--- config.mk ---
export PLATFORM = ihp-sg13g2
export DESIGN_NAME = interval_sequencer
export DESIGN_NICKNAME = d
export VERILOG_FILES = /design/src/rtl/interval_sequencer.sv
export SDC_FILE = /design/constraint.sdc
export NUM_CORES = 1
export LEC_CHECK = 0
export ABC_AREA = 1
export BUFFER_PORTS_ARGS = -buffer_cell sg13g2_buf_2
export CORE_MARGIN = 20
export CORE_UTILIZATION = 30
export CTS_BUF_LIST = sg13g2_buf_8
export DETAILED_ROUTE_END_ITERATION = 10
export MAX_ROUTING_LAYER = Metal4
export SYNTH_ARGS = -nofsm -noshare
export SYNTH_HDL_FRONTEND = slang
export SYNTH_SLANG_ARGS = --single-unit
--- constraint.sdc ---
create_clock -name clk_core -period 6.6 [get_ports clk_core]
set_input_delay 0.33 -clock clk_core [delete_from_list [all_inputs] [get_ports clk_core]]
set_output_delay 0.33 -clock clk_core [all_outputs]
set_load 0.01 [all_outputs]
--- src/rtl/interval_sequencer.sv ---
`default_nettype none
// ============================================================================
// Module  : interval_sequencer
// Brief   : walks a BCD countdown core through a table of interval presets
// Rev     : 1.0  initial release
// ============================================================================
module interval_sequencer #(
    parameter int NUM_SLOTS = 4,
    parameter int IDX_W     = 2
) (
    input  logic             clk_core,
    input  logic             rst,
    input  logic             cfg_we_i,
    input  logic [IDX_W-1:0] cfg_idx_i,
    input  logic [7:0]       cfg_min_i,
    input  logic [7:0]       cfg_sec_i,
    input  logic [7:0]       cfg_ms_10_i,
    input  logic [IDX_W-1:0] last_slot_i,
    input  logic             loop_i,
    input  logic             start_i,
    input  logic             pause_i,
    input  logic             abort_i,
    input  logic             time_out_i,
    output logic [7:0]       core_min_o,
    output logic [7:0]       core_sec_o,
    output logic [7:0]       core_ms_10_o,
    output logic             ld_o,
    output logic             en_o,
    output logic [IDX_W-1:0] slot_o,
    output logic             slot_done_o,
    output logic [7:0]       rounds_o,
    output logic             busy_o,
    output logic             done_o,
    output logic             cfg_err_o
);

    localparam logic [IDX_W-1:0] C_LAST_MAX = IDX_W'(NUM_SLOTS - 1);
    localparam logic [IDX_W-1:0] C_IDX_ONE  = IDX_W'(1);
    localparam logic [IDX_W:0]   C_SLOTS_X  = (IDX_W + 1)'(NUM_SLOTS);

    typedef enum logic [2:0] {
        ST_IDLE  = 3'd0,
        ST_SEL   = 3'd1,
        ST_LOAD  = 3'd2,
        ST_RUN   = 3'd3,
        ST_PAUSE = 3'd4,
        ST_DONE  = 3'd5
    } state_t;

    state_t           state_q, state_d;
    logic [IDX_W-1:0] slot_q, slot_d, last_q, last_d;
    logic [7:0]       rounds_q, rounds_d;
    logic             loaded_q, loaded_d;
    logic [7:0]       core_min_q, core_min_d;
    logic [7:0]       core_sec_q, core_sec_d;
    logic [7:0]       core_ms_q, core_ms_d;
    logic             slot_done_d;
    logic             ld_q, en_q, slot_done_q, busy_q, done_q, cfg_err_q;

    logic [7:0] tbl_min_q [NUM_SLOTS];
    logic [7:0] tbl_sec_q [NUM_SLOTS];
    logic [7:0] tbl_ms_q  [NUM_SLOTS];

    logic w_fmt_ok, w_idx_big, w_last_big, w_cfg_wr, w_slot_empty, w_adv, w_go;

    assign w_fmt_ok = (cfg_min_i[7:4] <= 4'd9) && (cfg_min_i[3:0] <= 4'd9) &&
                      (cfg_sec_i[7:4] <= 4'd5) && (cfg_sec_i[3:0] <= 4'd9) &&
                      (cfg_ms_10_i[7:4] <= 4'd9) && (cfg_ms_10_i[3:0] <= 4'd9);
    assign w_idx_big  = {1'b0, cfg_idx_i} >= C_SLOTS_X;
    assign w_last_big = {1'b0, last_slot_i} >= C_SLOTS_X;
    assign w_cfg_wr   = cfg_we_i && w_fmt_ok && !w_idx_big &&
                        ((state_q == ST_IDLE) || (state_q == ST_DONE));
    assign w_slot_empty = ({tbl_min_q[slot_q], tbl_sec_q[slot_q], tbl_ms_q[slot_q]} == 24'h0);

    always_comb begin
        state_d     = state_q;
        slot_d      = slot_q;
        last_d      = last_q;
        rounds_d    = rounds_q;
        loaded_d    = loaded_q;
        core_min_d  = core_min_q;
        core_sec_d  = core_sec_q;
        core_ms_d   = core_ms_q;
        slot_done_d = 1'b0;
        w_adv       = 1'b0;
        w_go        = 1'b0;

        case (state_q)
            ST_IDLE, ST_DONE: w_go = start_i;
            ST_SEL: begin
                if (w_slot_empty) begin
                    w_adv = 1'b1;
                end else begin
                    core_min_d = tbl_min_q[slot_q];
                    core_sec_d = tbl_sec_q[slot_q];
                    core_ms_d  = tbl_ms_q[slot_q];
                    loaded_d   = 1'b1;
                    state_d    = ST_LOAD;
                end
            end
            ST_LOAD: state_d = ST_RUN;
            ST_RUN: begin
                if (time_out_i) begin
                    slot_done_d = 1'b1;
                    w_adv       = 1'b1;
                end else if (pause_i) begin
                    state_d = ST_PAUSE;
                end
            end
            ST_PAUSE: if (pause_i) state_d = ST_RUN;
            default: state_d = ST_IDLE;
        endcase

        if (w_go) begin
            state_d  = ST_SEL;
            slot_d   = '0;
            rounds_d = '0;
            loaded_d = 1'b0;
            last_d   = w_last_big ? C_LAST_MAX : last_slot_i;
        end

        // A wrap is only allowed if this pass loaded something, so an all-zero
        // table terminates instead of spinning forever in loop mode.
        if (w_adv) begin
            if (slot_q < last_q) begin
                slot_d  = slot_q + C_IDX_ONE;
                state_d = ST_SEL;
            end else if (loop_i && loaded_q) begin
                slot_d   = '0;
                loaded_d = 1'b0;
                rounds_d = (rounds_q == 8'hFF) ? rounds_q : rounds_q + 8'd1;
                state_d  = ST_SEL;
            end else begin
                state_d = ST_DONE;
            end
        end

        if (abort_i) begin
            state_d     = ST_IDLE;
            slot_d      = '0;
            slot_done_d = 1'b0;
        end
    end

    always_ff @(posedge clk_core or posedge rst) begin
        if (rst) begin
            state_q     <= ST_IDLE;
            slot_q      <= '0;
            last_q      <= C_LAST_MAX;
            rounds_q    <= '0;
            loaded_q    <= 1'b0;
            core_min_q  <= '0;
            core_sec_q  <= '0;
            core_ms_q   <= '0;
            ld_q        <= 1'b0;
            en_q        <= 1'b0;
            slot_done_q <= 1'b0;
            busy_q      <= 1'b0;
            done_q      <= 1'b0;
            cfg_err_q   <= 1'b0;
        end else begin
            state_q     <= state_d;
            slot_q      <= slot_d;
            last_q      <= last_d;
            rounds_q    <= rounds_d;
            loaded_q    <= loaded_d;
            core_min_q  <= core_min_d;
            core_sec_q  <= core_sec_d;
            core_ms_q   <= core_ms_d;
            ld_q        <= (state_d == ST_LOAD);
            en_q        <= (state_d == ST_RUN);
            slot_done_q <= slot_done_d;
            busy_q      <= (state_d == ST_SEL) || (state_d == ST_LOAD) ||
                           (state_d == ST_RUN) || (state_d == ST_PAUSE);
            done_q      <= (state_d == ST_DONE);
            cfg_err_q   <= cfg_we_i && !w_cfg_wr;
        end
    end

    always_ff @(posedge clk_core or posedge rst) begin
        if (rst) begin
            for (int i = 0; i < NUM_SLOTS; i++) begin
                tbl_min_q[i] <= (i == 0) ? 8'h05 : 8'h00;
                tbl_sec_q[i] <= 8'h00;
                tbl_ms_q[i]  <= 8'h00;
            end
        end else begin
            for (int i = 0; i < NUM_SLOTS; i++) begin
                if (w_cfg_wr && (cfg_idx_i == IDX_W'(i))) begin
                    tbl_min_q[i] <= cfg_min_i;
                    tbl_sec_q[i] <= cfg_sec_i;
                    tbl_ms_q[i]  <= cfg_ms_10_i;
                end
            end
        end
    end

    assign core_min_o   = core_min_q;
    assign core_sec_o   = core_sec_q;
    assign core_ms_10_o = core_ms_q;
    assign ld_o         = ld_q;
    assign en_o         = en_q;
    assign slot_o       = slot_q;
    assign slot_done_o  = slot_done_q;
    assign rounds_o     = rounds_q;
    assign busy_o       = busy_q;
    assign done_o       = done_q;
    assign cfg_err_o    = cfg_err_q;

endmodule
`default_nettype wire

# Yosys cells after proc, flatten, opt, wreduce, memory -nomap -nowiden

Cells that the tools add are included.
Widths: inputs -> output; s select.

$add $sub $neg: 2
Magnitude comparators: 8
Equality and inequality tests: 15
Mux-type cells: 41
Bitwise logic cells: 2
Reductions and logical operators: 23

Operators by type and width:

| operator            | count |
|---|---|
| $mux 8              | 11 |
| $bmux 8 s2          | 3 |
| $mux 3              | 9 |
| $logic_not 24->1    | 1 |
| $le 4x4->1 const B  | 5 |
| $pmux 3 s5          | 1 |
| $logic_and 1x1->1   | 13 |
| $eq 3x2->1 const B  | 4 |
| $eq 3x3->1 const B  | 4 |
| $mux 1              | 11 |
| $mux 2              | 5 |
| $add 8x1->8 const B | 1 |
| $eq 8x8->1 const B  | 1 |
| $eq 3x1->1 const B  | 2 |
| $eq 2x2->1 const B  | 2 |
| $le 4x3->1 const B  | 1 |
| $logic_or 1x1->1    | 4 |
| $ne 4x4->1 const B  | 1 |
| $ge 3x3->1 const B  | 1 |
| $logic_not 3->1     | 1 |
| $not 2->3           | 1 |
| $add 2x1->2 const B | 1 |
| $eq 2x1->1 const B  | 1 |
| $logic_not 2->1     | 1 |
| other kinds (6)     | 6 |

Register bits: 142
Input port bits: 36
Output and inout bits: 40
Logic and storage cells: 117

# Logic depth before layout (Yosys ltp)

Gate-level depths: netlist of the first run.

Word-level depth: 14
Depth in mapped cells: 18
Mapped depth without buffers: 16

# Worst setup path after synthesis of the first run

No wires, ideal clock.

Path type: reg-to-reg
Start point: register slot_q[0], in the netlist slot_o[0]
End point: register rounds_q[2], in the netlist rounds_o[2]
Library setup time: 117 ps
Data arrival time: 1344 ps
Data required time: 6483 ps
Slack: 5139 ps
Stages on the path, launching flop included: 17
Path buffers: 4
Clock period less this slack: 1461 ps
Cells stage by stage: dfrbpq_1 > buf_16 > buf_16 > buf_16 > nand2_1 > nand3_1 > nand2_2 > nor2_2 > nand2_1 > nor2_2 > nand2_2 > nor3_2 > nor2b_2 > nor3_2 > nand4_1 > buf_2 > nand2_1

Cells in the longest elaborated chain, start to end: 8
Elaborated cells on any way between the ends: 17
Classes of those cells: order compare (1); eq/ne (1); mux (13); bitwise (1); reduce/logical (1)

RTL lines:

| element                                                      | line | RTL |
|---|---|---|
| start: declaration                                           | 51   | `logic [IDX_W-1:0] slot_q, slot_d, last_q, last_d;` |
| start signal: assignment                                     | 163  | `slot_q <= slot_d;` |
| $not 2->3 (not written as such)                              | 73   | `assign w_slot_empty = ({tbl_min_q[slot_q], tbl_sec_q[slot_q], tbl_ms_q[slot_q]} == 24'h0);` |
| $bmux 8 s2                                                   | 73   |  |
| $mux 8 (not written as such) (2 in series)                   | 73   |  |
| $logic_not 24->1                                             | 73   |  |
| $mux 1                                                       | 91   | `if (w_slot_empty) begin` |
| $pmux 1 s2                                                   | 88   | `case (state_q)` |
| $ne 4x4->1 (no source line) / $mux 8 (equally long branches) | --   |  |
| end signal: assignment                                       | 165  | `rounds_q <= rounds_d;` |
| end: declaration                                             | 52   | `logic [7:0] rounds_q, rounds_d;` |

Several ways; a longest one is shown, not always the timed one. The select of a mux whose other input is x is not followed.
A chain may end at the register's enable or synchronous reset.

# Worst setup path after layout of the first run

Start point: register slot_q[0], in the netlist slot_o[0]
End point: register core_sec_q[7], in the netlist core_sec_o[7]

Cells in the longest elaborated chain, start to end: 7
Elaborated cells on any way between the ends: 13
Classes of those cells: mux (9); bitwise (2); reduce/logical (2)

RTL lines:

| element                                        | line   | RTL |
|---|---|---|
| $not 2->3 (not written as such) *              | 73, 95 |  |
| $bmux 8 s2, on equally long branches           | 73, 95 |  |
| $mux 8, on equally long branches (2 in series) | 73, 95 |  |
| $logic_not 24->1                               | 73     |  |
| $not 1->1 (no source line)                     | --     |  |
| $reduce_and 2->1 (no source line)              | --     |  |
| end signal: assignment                         | 168    | `core_sec_q <= core_sec_d;` |
| end: declaration                               | 55     | `logic [7:0] core_sec_q, core_sec_d;` |

Mark *: on every way between the ends. The rest lies on a longest branch, timed or not. The select of a mux whose other input is x is not followed.

==> summary.txt, run 1 <==
Outcome
  – Outcome: finished with violations
  – Failing checks: fanout limit

Clocking
  – Clock Tree Root: buf_8
  – Clock transition at path regs: 20 ps
  – Worst-skew pair later-pin latency: 310 ps
  – Setup Fix Bufs, Post-CTS: 0
  – # hold bufs at CTS: 0
  – H-tree Lvls: 5
  – CTS Buf Count: 49
  – CTS Sinks: 142
  – Resize count post-CTS: 0
  – CTS tree: built
  – Clk buf depth: 3

Logic synthesis
  – #FFs+latches synth: 142
  – Mapped Cells: 796
  – Syn Area/Cell: 16.0 um^2
  – Unique masters post-synth: 30
  – Number of synthesis warnings: 1
  – Netlist Area Pre-Place: 12700 um^2
  – Net Count, Synth: 832
  – Seq/Total Area, Yosys: 54.6%

Finish
  – ANT cells: 0
  – Most frequent cells in the layout: nand2_1 (178), dfrbpq_1 (142), inv_1 (123), o21ai_1 (111), buf_2 (75)
  – P&R area growth vs syn: 13.9%
  – Share of layout cells above drive strength 1: 17.8%
  – # fillers: 2677
  – Commonest non-fill, non-tap cell in the layout: nand2_1
  – Final core occ: 35.2%
  – Final net count: 989

Detailed routing
  – WL Metal3: 11800 um
  – Pre-antenna DRT Iters: 6
  – Vias: 5588
  – Avg WL per Cell: 26.8 um
  – Vias/cell: 5.79
  – Metal4 WL: 404 um
  – Post-route DRC: 0
  – Metal2 wire length: 13700 um
  – Iter 0 DRT Violations: 243
  – Routed wire length: 25900 um
  – Top sig layer: Metal4
  – Antenna viol nets, final: 0

GRT
  – Largest net degree at the start of global routing: 17
  – All-Layer GR Usage: 7.94%
  – First-pass GRT wire length: 39900 um
  – GR Overflow Total: 0
  – Vias in the first global route: 5916
  – Initial antenna violation count: 0

Timing
  – Slew @ Worst Pin: 507 ps
  – Fin crit period: 2580 ps
  – Setup TNS: 0 ps
  – Slew margin rel.: 79.8%
  – Fin. Hold Viols: 0
  – Period Utilization, post-route: 39.1%
  – Slew Limit Fails: 0
  – Pins over their fanout limit: 1
  – Skew final: 16.7 ps
  – RSZ-0062 raised after global routing: false
  – Final Setup Violations: 0
  – Peak Freq: 0.387 GHz

Worst setup path
  – Worst Path Class, Setup: reg2reg
  – Worst EP required: 6790 ps
  – CP max stage delay: 230 ps
  – CP Launch Type: flop
  – Crit end category: flop
  – Highest-delay cell along the critical path: dfrbpq_1
  – Arrival time worst endpoint: 2770 ps
  – Worst-path maximum fanout: 8
  – Worst path cell trace: buf_1 > buf_1 > buf_1 > buf_1 > buf_1 > nand2_1 > o21ai_1 > nand2_1 > nand2_2 > nor2_1 > nand2_1 > nor2_2 > nand2_2 > nor2_2 > nor2_2 > buf_1 > buf_1 > mux2_1
  – Cell mode on critical path: buf_1

Floorplanning
  – Row cnt: 53
  – Die W: 246 um
  – Starting Density: 31.0%
  – Tapcells: 0
  – DIE HEIGHT: 246 um
  – Core area: 41200 um^2
  – Top-Level Pins: 76
  – Die area: 60500 um^2

Place
  – Detailed Place HPWL: 20300 um
  – GP Congestion: 0.629
  – # port buffers: 75

Pwr
  – Pwr dens: 162 nW/um^2
  – Worst vdd ir: 0.00247 V
  – Leakage: 1730 nW

Min path
  – Hold crit path type: in2reg

Job
  – Max-cap check violation count: 0
## per-layer routing
| metal | up-vias | GRT usage (%) |
|---|---|---|
| Metal5 | - | - |
| Metal4 | 0 | 0.0861 |
| Metal3 | 69 | 9.34 |
| Metal2 | 2550 | 14.0 |
| Metal1 | 2969 | - |
## critical path: cells and delay by family (launching register included)
family | cells | cell delay (ps)
DFF | 1 | 230
muxes | 1 | 200
and+or+nand+nor | 9 | 550
buffers and inverters | 7 | 1450
AOI/OAI and AO/OA | 1 | 60
## registers in the layout, summed over array words and instances, names as in the netlist, 2 cells and up
signal / flops
core_ms_10_o: 8
last_q: 2
tbl_sec_q: 32
tbl_ms_q: 32
core_min_o: 8
state_q: 3
rounds_o: 8
core_sec_o: 8
tbl_min_q: 32
slot_o: 2
## Yosys cell counts
| library cell | count | area (um^2) |
|---|---|---|
| inv_1 | 109 | 593 |
| nor2_2 | 11 | 120 |
| dfrbpq_1 | 142 | 6960 |
| a21oi_1 | 27 | 245 |
| buf_1 | 14 | 102 |
| nand2_2 | 25 | 272 |
| inv_8 | 1 | 18.1 |
| xor2_1 | 2 | 29.0 |
| mux2_1 | 19 | 345 |
| nor2b_1 | 6 | 54.4 |
| buf_16 | 6 | 272 |
| nand4_1 | 2 | 21.8 |
| nor2_1 | 46 | 334 |
| o21ai_1 | 111 | 1010 |
| nand3_1 | 27 | 245 |
| nand3b_1 | 1 | 12.7 |
| buf_2 | 9 | 81.6 |
| buf_8 | 6 | 142 |
| nor3_2 | 2 | 32.7 |
| and3_1 | 1 | 12.7 |
| nor2b_2 | 3 | 38.1 |
| nand2_1 | 178 | 1290 |
| nor3_1 | 8 | 72.6 |
| a221oi_1 | 1 | 14.5 |
| nand2b_2 | 3 | 43.5 |
| buf_4 | 4 | 58.1 |
| nand2b_1 | 19 | 172 |
| a21oi_2 | 3 | 43.5 |
| a22oi_1 | 9 | 97.6 |
| nor4_1 | 1 | 10.9 |
## stage by stage
step,hold slack (ps),instance area (um^2),cells,power (mW),setup WS [ps]
after floorplan,254,12700,796,1.45,3640
after detailed placement,266,13300,902,1.53,4020
after CTS,155,14500,965,2.35,4020
after global placement,264,13300,902,1.53,4100
after global routing,121,14500,965,2.42,3810
final,164,14500,965,2.34,4020
## layout make-up
cell class	instances	area, um^2	area share (%)
sequential	142	6960	48.0
clock inverter	14	76.2	0.525
timing repair buffer	145	1190	8.19
inverter	110	611	4.22
multi-input combinational	505	4520	31.1
clock buffer	49	1160	7.97
## path summary, 6_finish.rpt
check / start / endpoint / slack [ps] / cells after the start
max: slot_o[0] / core_sec_o[7] / 4020 / 18
min: last_slot_i[1] / last_q[1] / 160 / 2
max reg2reg: slot_o[0] / core_sec_o[7] / 4020 / 18
min reg2reg: tbl_sec_q[7] / tbl_sec_q[7] / 270 / 2
max in group asynchronous: rst / tbl_ms_q[17] / 4710 / 8
min in group asynchronous: rst / tbl_sec_q[10] / 420 / 2
## power breakdown
| group | switching, mW | internal [mW] |
|---|---|---|
| Clock | 0.276 | 0.549 |
| Sequential | 0.0289 | 1.27 |
| Combinational | 0.124 | 0.0913 |
| Total | 0.429 | 1.91 |
## cells by family after synthesis
| family | synth area share [%] |
|---|---|
| buffers and inverters | 9.94 |
| and+or+nand+nor | 21.5 |
| AOI/OAI and AO/OA | 11.1 |
| DFF | 54.6 |
| muxes | 2.71 |
| xor gates and xnor gates | 0.228 |
No activity file was read; power rests on OpenSTA's default activity.
==> inputs of run 2 (changes only) <==
==> constraint.sdc (replaced) <==
create_clock -name clk_core -period 2.65 [get_ports clk_core]
set_input_delay 0.1325 -clock clk_core [delete_from_list [all_inputs] [get_ports clk_core]]
set_output_delay 0.1325 -clock clk_core [all_outputs]
set_load 0.01 [all_outputs]
==> summary.txt, run 2 (synthesis results as in run 1) <==
Detailed routing
  – Metal4 WL: 780 um
  – Metal2 wire length: 13300 um
  – Antenna viol nets, final: 0
  – WL Metal3: 12100 um
  – Vias: 5637
  – Avg WL per Cell: 26.6 um
  – Post-route DRC: 0
  – Iter 0 DRT Violations: 209
  – Vias/cell: 5.75
  – Routed wire length: 26100 um
  – Pre-antenna DRT Iters: 4

GRT
  – GR Overflow Total: 0
  – First-pass GRT wire length: 40300 um
  – Vias in the first global route: 5922
  – Initial antenna violation count: 0
  – All-Layer GR Usage: 8.02%
  – Largest net degree at the start of global routing: 17

Timing
  – Pins over their fanout limit: 1
  – Peak Freq: 0.469 GHz
  – Hold Slack: 20.2 ps
  – Period Utilization, post-route: 80.5%
  – Slew Limit Fails: 0
  – RSZ-0062 raised after global routing: false
  – Final Setup Violations: 0
  – Fin crit period: 2130 ps
  – Slew @ Worst Pin: 372 ps
  – Fin. Hold Viols: 0
  – Setup TNS: 0 ps
  – Slew margin rel.: 85.1%
  – Skew final: 9.36 ps

Place
  – Placed Area: 13300 um^2
  – Detailed Place HPWL: 20400 um
  – Placed Cells: 908
  – GP Congestion: 0.619
  – # port buffers: 75

Finish
  – Cell Count, Final, Fillers Out: 981
  – Most frequent cells in the layout: nand2_1 (178), dfrbpq_1 (142), inv_1 (122), o21ai_1 (111), buf_2 (78)
  – Final net count: 1005
  – ANT cells: 0
  – Regs by FF count: tbl_min_q (32), tbl_ms_q (32), tbl_sec_q (32)
  – Commonest non-fill, non-tap cell in the layout: nand2_1
  – Share of layout cells above drive strength 1: 17.9%
  – Final Cell Area: 14700 um^2
  – P&R area growth vs syn: 15.5%

Clocking
  – CTS Sinks: 142
  – Worst-skew pair later-pin latency: 300 ps
  – CTS Buf Count: 49
  – Setup Fix Bufs, Post-CTS: 0
  – CTS tree: built
  – Clock Tree Root: buf_8
  – Clock transition at path regs: 30 ps
  – H-tree Lvls: 5
  – Resize count post-CTS: 0
  – Clk buf depth: 3

Floorplanning
  – Row cnt: 53
  – DIE HEIGHT: 246 um
  – Top-Level Pins: 76
  – Die W: 246 um
  – Starting Density: 31.0%
  – Core area: 41200 um^2
  – Tapcells: 0
  – Die area: 60500 um^2

Worst setup path
  – RR Startpoint: slot_o[0]
  – Arrival time worst endpoint: 2300 ps
  – CP Launch Type: flop
  – Crit path launch: slot_o[0]
  – Worst EP required: 2820 ps
  – Worst-path maximum fanout: 8
  – Crit end category: flop
  – Worst Path Class, Setup: reg2reg

Pwr
  – Post-route total power: 5.86 mW
  – Pwr dens: 398 nW/um^2
  – Leakage: 1720 nW
  – Worst vdd ir: 0.0112 V

Min path
  – Worst hold path startpoint: cfg_ms_10_i[0]
  – Hold crit path type: in2reg

Job
  – Max-cap check violation count: 0

Outcome
  – Failing checks: fanout limit
  – Outcome: finished with violations
-- run 2: final cells by class --
class | count | area [um^2]
Inverter | 110 | 613
Multi-Input combinational cell | 505 | 4520
Clock buffer | 49 | 1160
Clock inverter | 14 | 76.2
Timing Repair Buffer | 161 | 1400
Fill cell | 2692 | 26400
Sequential cell | 142 | 6960
-- run 2: per-layer routing --
metal | share of wire [%] | GRT usage [%]
Metal3 | 46 | 9.58
Metal2 | 51 | 13.9
Metal4 | 3.0 | 0.136
Metal5 | 0 | -
-- run 2: final timing paths --
kind	slack [ps]	cells past startpoint	end
worst max register to register	520	14	rounds_o[4]
min in group asynchronous	100	2	tbl_sec_q[26]
worst min-delay path	20	3	tbl_ms_q[0]
max in group asynchronous	1780	5	tbl_sec_q[12]
worst max-delay path	520	14	rounds_o[4]
worst min register to register	280	2	tbl_sec_q[31]
-- run 2: power by group --
group	switching, mW	internal (mW)
combinational	0.310	0.236
sequential	0.0773	3.17
clock	0.704	1.37
-- run 2: what timing repair did --
item	in CTS	in global routing
endpoints found under the setup margin	0	0
hold buffers	8	2
hold endpoints to repair	9	3
-- run 2: critical path: stages (launching register included) --
cell      delay [ps]
dfrbpq_1         300
buf_1            210
buf_1            220
o21ai_1          150
nand2_1           70
nand2_2           80
nor2_1            80
nand2_2           60
nor2_2            50
nand2_2           80
nor3_2           130
nor2b_2           90
nor3_2            90
nand4_1          280
nand2_1          100
-- run 2: stage by stage --
stage / utilization (%) / worst slack, ps
detailed placement: 32.4 / 486
global placement: 32.4 / 580
global route: 35.8 / 326
floorplan: - / 1070
CTS: 35.7 / 477
finish: 35.8 / 517
==> inputs of run 3 (changes only) <==
==> constraint.sdc (replaced) <==
create_clock -name clk_core -period 1.7 [get_ports clk_core]
set_input_delay 0.085 -clock clk_core [delete_from_list [all_inputs] [get_ports clk_core]]
set_output_delay 0.085 -clock clk_core [all_outputs]
set_load 0.01 [all_outputs]
==> summary.txt, run 3 (synthesis results as in run 1) <==
Outcome
  – Outcome: finished with violations
  – Failing checks: fanout limit

Finish
  – Regs by FF count: tbl_min_q (32), tbl_ms_q (32), tbl_sec_q (32)
  – Cell Count, Final, Fillers Out: 1057
  – Reg area: 6960 um^2
  – Share of layout cells above drive strength 1: 24.4%
  – # fillers: 2621
  – P&R area growth vs syn: 26.0%
  – Final net count: 1081
  – Commonest non-fill, non-tap cell in the layout: nand2_1
  – Multi-input gate area: 4620 um^2
  – Most frequent cells in the layout: nand2_1 (170), dfrbpq_1 (140), inv_1 (120), o21ai_1 (111), buf_2 (100)
  – ANT cells: 0

Floorplanning
  – Core area: 41200 um^2
  – Tapcells: 0
  – Die area: 60500 um^2
  – Starting Density: 31.0%
  – DIE HEIGHT: 246 um
  – Row cnt: 53
  – Die W: 246 um
  – Top-Level Pins: 76

Worst setup path
  – Crit path launch: slot_o[0]
  – Worst EP required: 1880 ps
  – Worst Path Class, Setup: reg2reg
  – Crit end category: flop
  – Arrival time worst endpoint: 1840 ps
  – Crit path to: rounds_o[2]
  – CP Launch Type: flop
  – Worst r2r path cells: 17
  – RR Startpoint: slot_o[0]
  – FF-to-FF setup slack: 50 ps
  – Worst-path maximum fanout: 7
  – Reg-to-reg endpoint: rounds_o[2]

GRT
  – GR Overflow Total: 0
  – Initial antenna violation count: 0
  – Largest net degree at the start of global routing: 17
  – Vias in the first global route: 6328
  – First-pass GRT wire length: 42200 um
  – All-Layer GR Usage: 8.37%

Timing
  – Skew final: 8.88 ps
  – RSZ-0062 raised after global routing: true
  – Final Setup Violations: 0
  – Slew @ Worst Pin: 241 ps
  – Setup WS post-layout: 45.5 ps
  – Hold Slack: 19.9 ps
  – Peak Freq: 0.604 GHz
  – Pins over their fanout limit: 1
  – Slew Limit Fails: 0
  – Slew margin rel.: 90.4%
  – Fin. Hold Viols: 0
  – Period Utilization, post-route: 97.3%
  – Fin crit period: 1650 ps

Detailed routing
  – Pre-antenna DRT Iters: 4
  – Iter 0 DRT Violations: 241
  – Vias/cell: 5.67
  – Antenna viol nets, final: 0
  – Routed wire length: 27200 um
  – Avg WL per Cell: 25.8 um
  – Post-route DRC: 0
  – Vias: 5994

Place
  – GP Congestion: 0.612
  – Placed Cells: 944
  – Pre-CTS setup slack: -45.0 ps
  – Detailed Place HPWL: 20700 um
  – # port buffers: 75

Clocking
  – CTS tree: built
  – Clock transition at path regs: 30 ps
  – Clk buf depth: 3
  – H-tree Lvls: 5
  – CTS Sinks: 142
  – CTS Buf Count: 49
  – Clock Tree Root: buf_8
  – Worst-skew pair later-pin latency: 310 ps

Pwr
  – Pwr dens: 582 nW/um^2
  – Post-route total power: 9.34 mW
  – Worst vdd ir: 0.0145 V
  – Leakage: 1670 nW

Min path
  – Hold crit path type: in2reg
  – Worst hold path startpoint: cfg_sec_i[3]

Job
  – Max-cap check violation count: 0
-- run 3: cell count changes in the layout (fill, tap and decap cells not counted), sizes merged --
cell and delta:
dlygate4sd3 +15, buf +61
-- run 3: worst min-delay path by stage --
stage,slack (ps),endpoint,cells after the start
2_1_floorplan,140,slot_o[1],1
3_3_place_gp,240,last_q[0],2
3_5_place_dp,240,last_q[0],2
4_1_cts,1,tbl_sec_q[11],3
5_1_grt,3,core_min_o[1],2
6_report,20,tbl_sec_q[11],3
-- run 3: per-stage QoR --
step	setup TNS, ps	cell area [um^2]	utilization, %
after global placement	0	13900	33.7
after CTS	0	15600	38.0
after detailed placement	-79.6	13900	33.7
final	0	16100	39.0
after floorplan	0	12700	-
after global routing	-2790	16100	39.0
-- run 3: final cells by class --
type                            count  share of cell area (%)
Inverter                          110                    3.84
Clock buffer                       49                    7.20
Sequential cell                   142                    43.4
Multi-Input combinational cell    505                    28.8
Timing Repair Buffer              237                    16.3
Clock inverter                     14                   0.475
-- run 3: report_power, final --
group / internal (mW) / total [mW] / switching (mW)
Combinational: 0.497 / 1.03 / 0.535
Clock: 2.13 / 3.25 / 1.12
Sequential: 4.94 / 5.06 / 0.121
-- run 3: per-layer routing --
metal	wire, um	global-route usage [%]	up-vias
Metal1	-	-	3154
Metal3	12200	9.75	117
Metal2	14400	14.9	2723
Metal4	690	0.0574	0
Metal5	0	-	-
-- run 3: timing repair --
item / in CTS / in global routing
setup buffers: 13 / 14
endpoints found under the setup margin: 9 / 56
hold endpoints to repair: 65 / 0
cloned: 0 / 0
gates resized for setup: 5 / 54
hold buffers: 25 / 0
pin swaps: 4 / 7
-- run 3: worst max-delay path, stage by stage (launching register included) --
cell      delay [ps]
dfrbpq_2         190
buf_8            100
buf_16            80
buf_16            70
nand2_2           30
o21ai_1           70
nand2_1           70
nand2_2           70
nor2_2            70
nand2_2           50
nor2_2            70
nand2_2          110
nor3_2           120
nor2b_2           70
nor3_2            90
nand4_1          100
buf_2            120
nand2_1           40
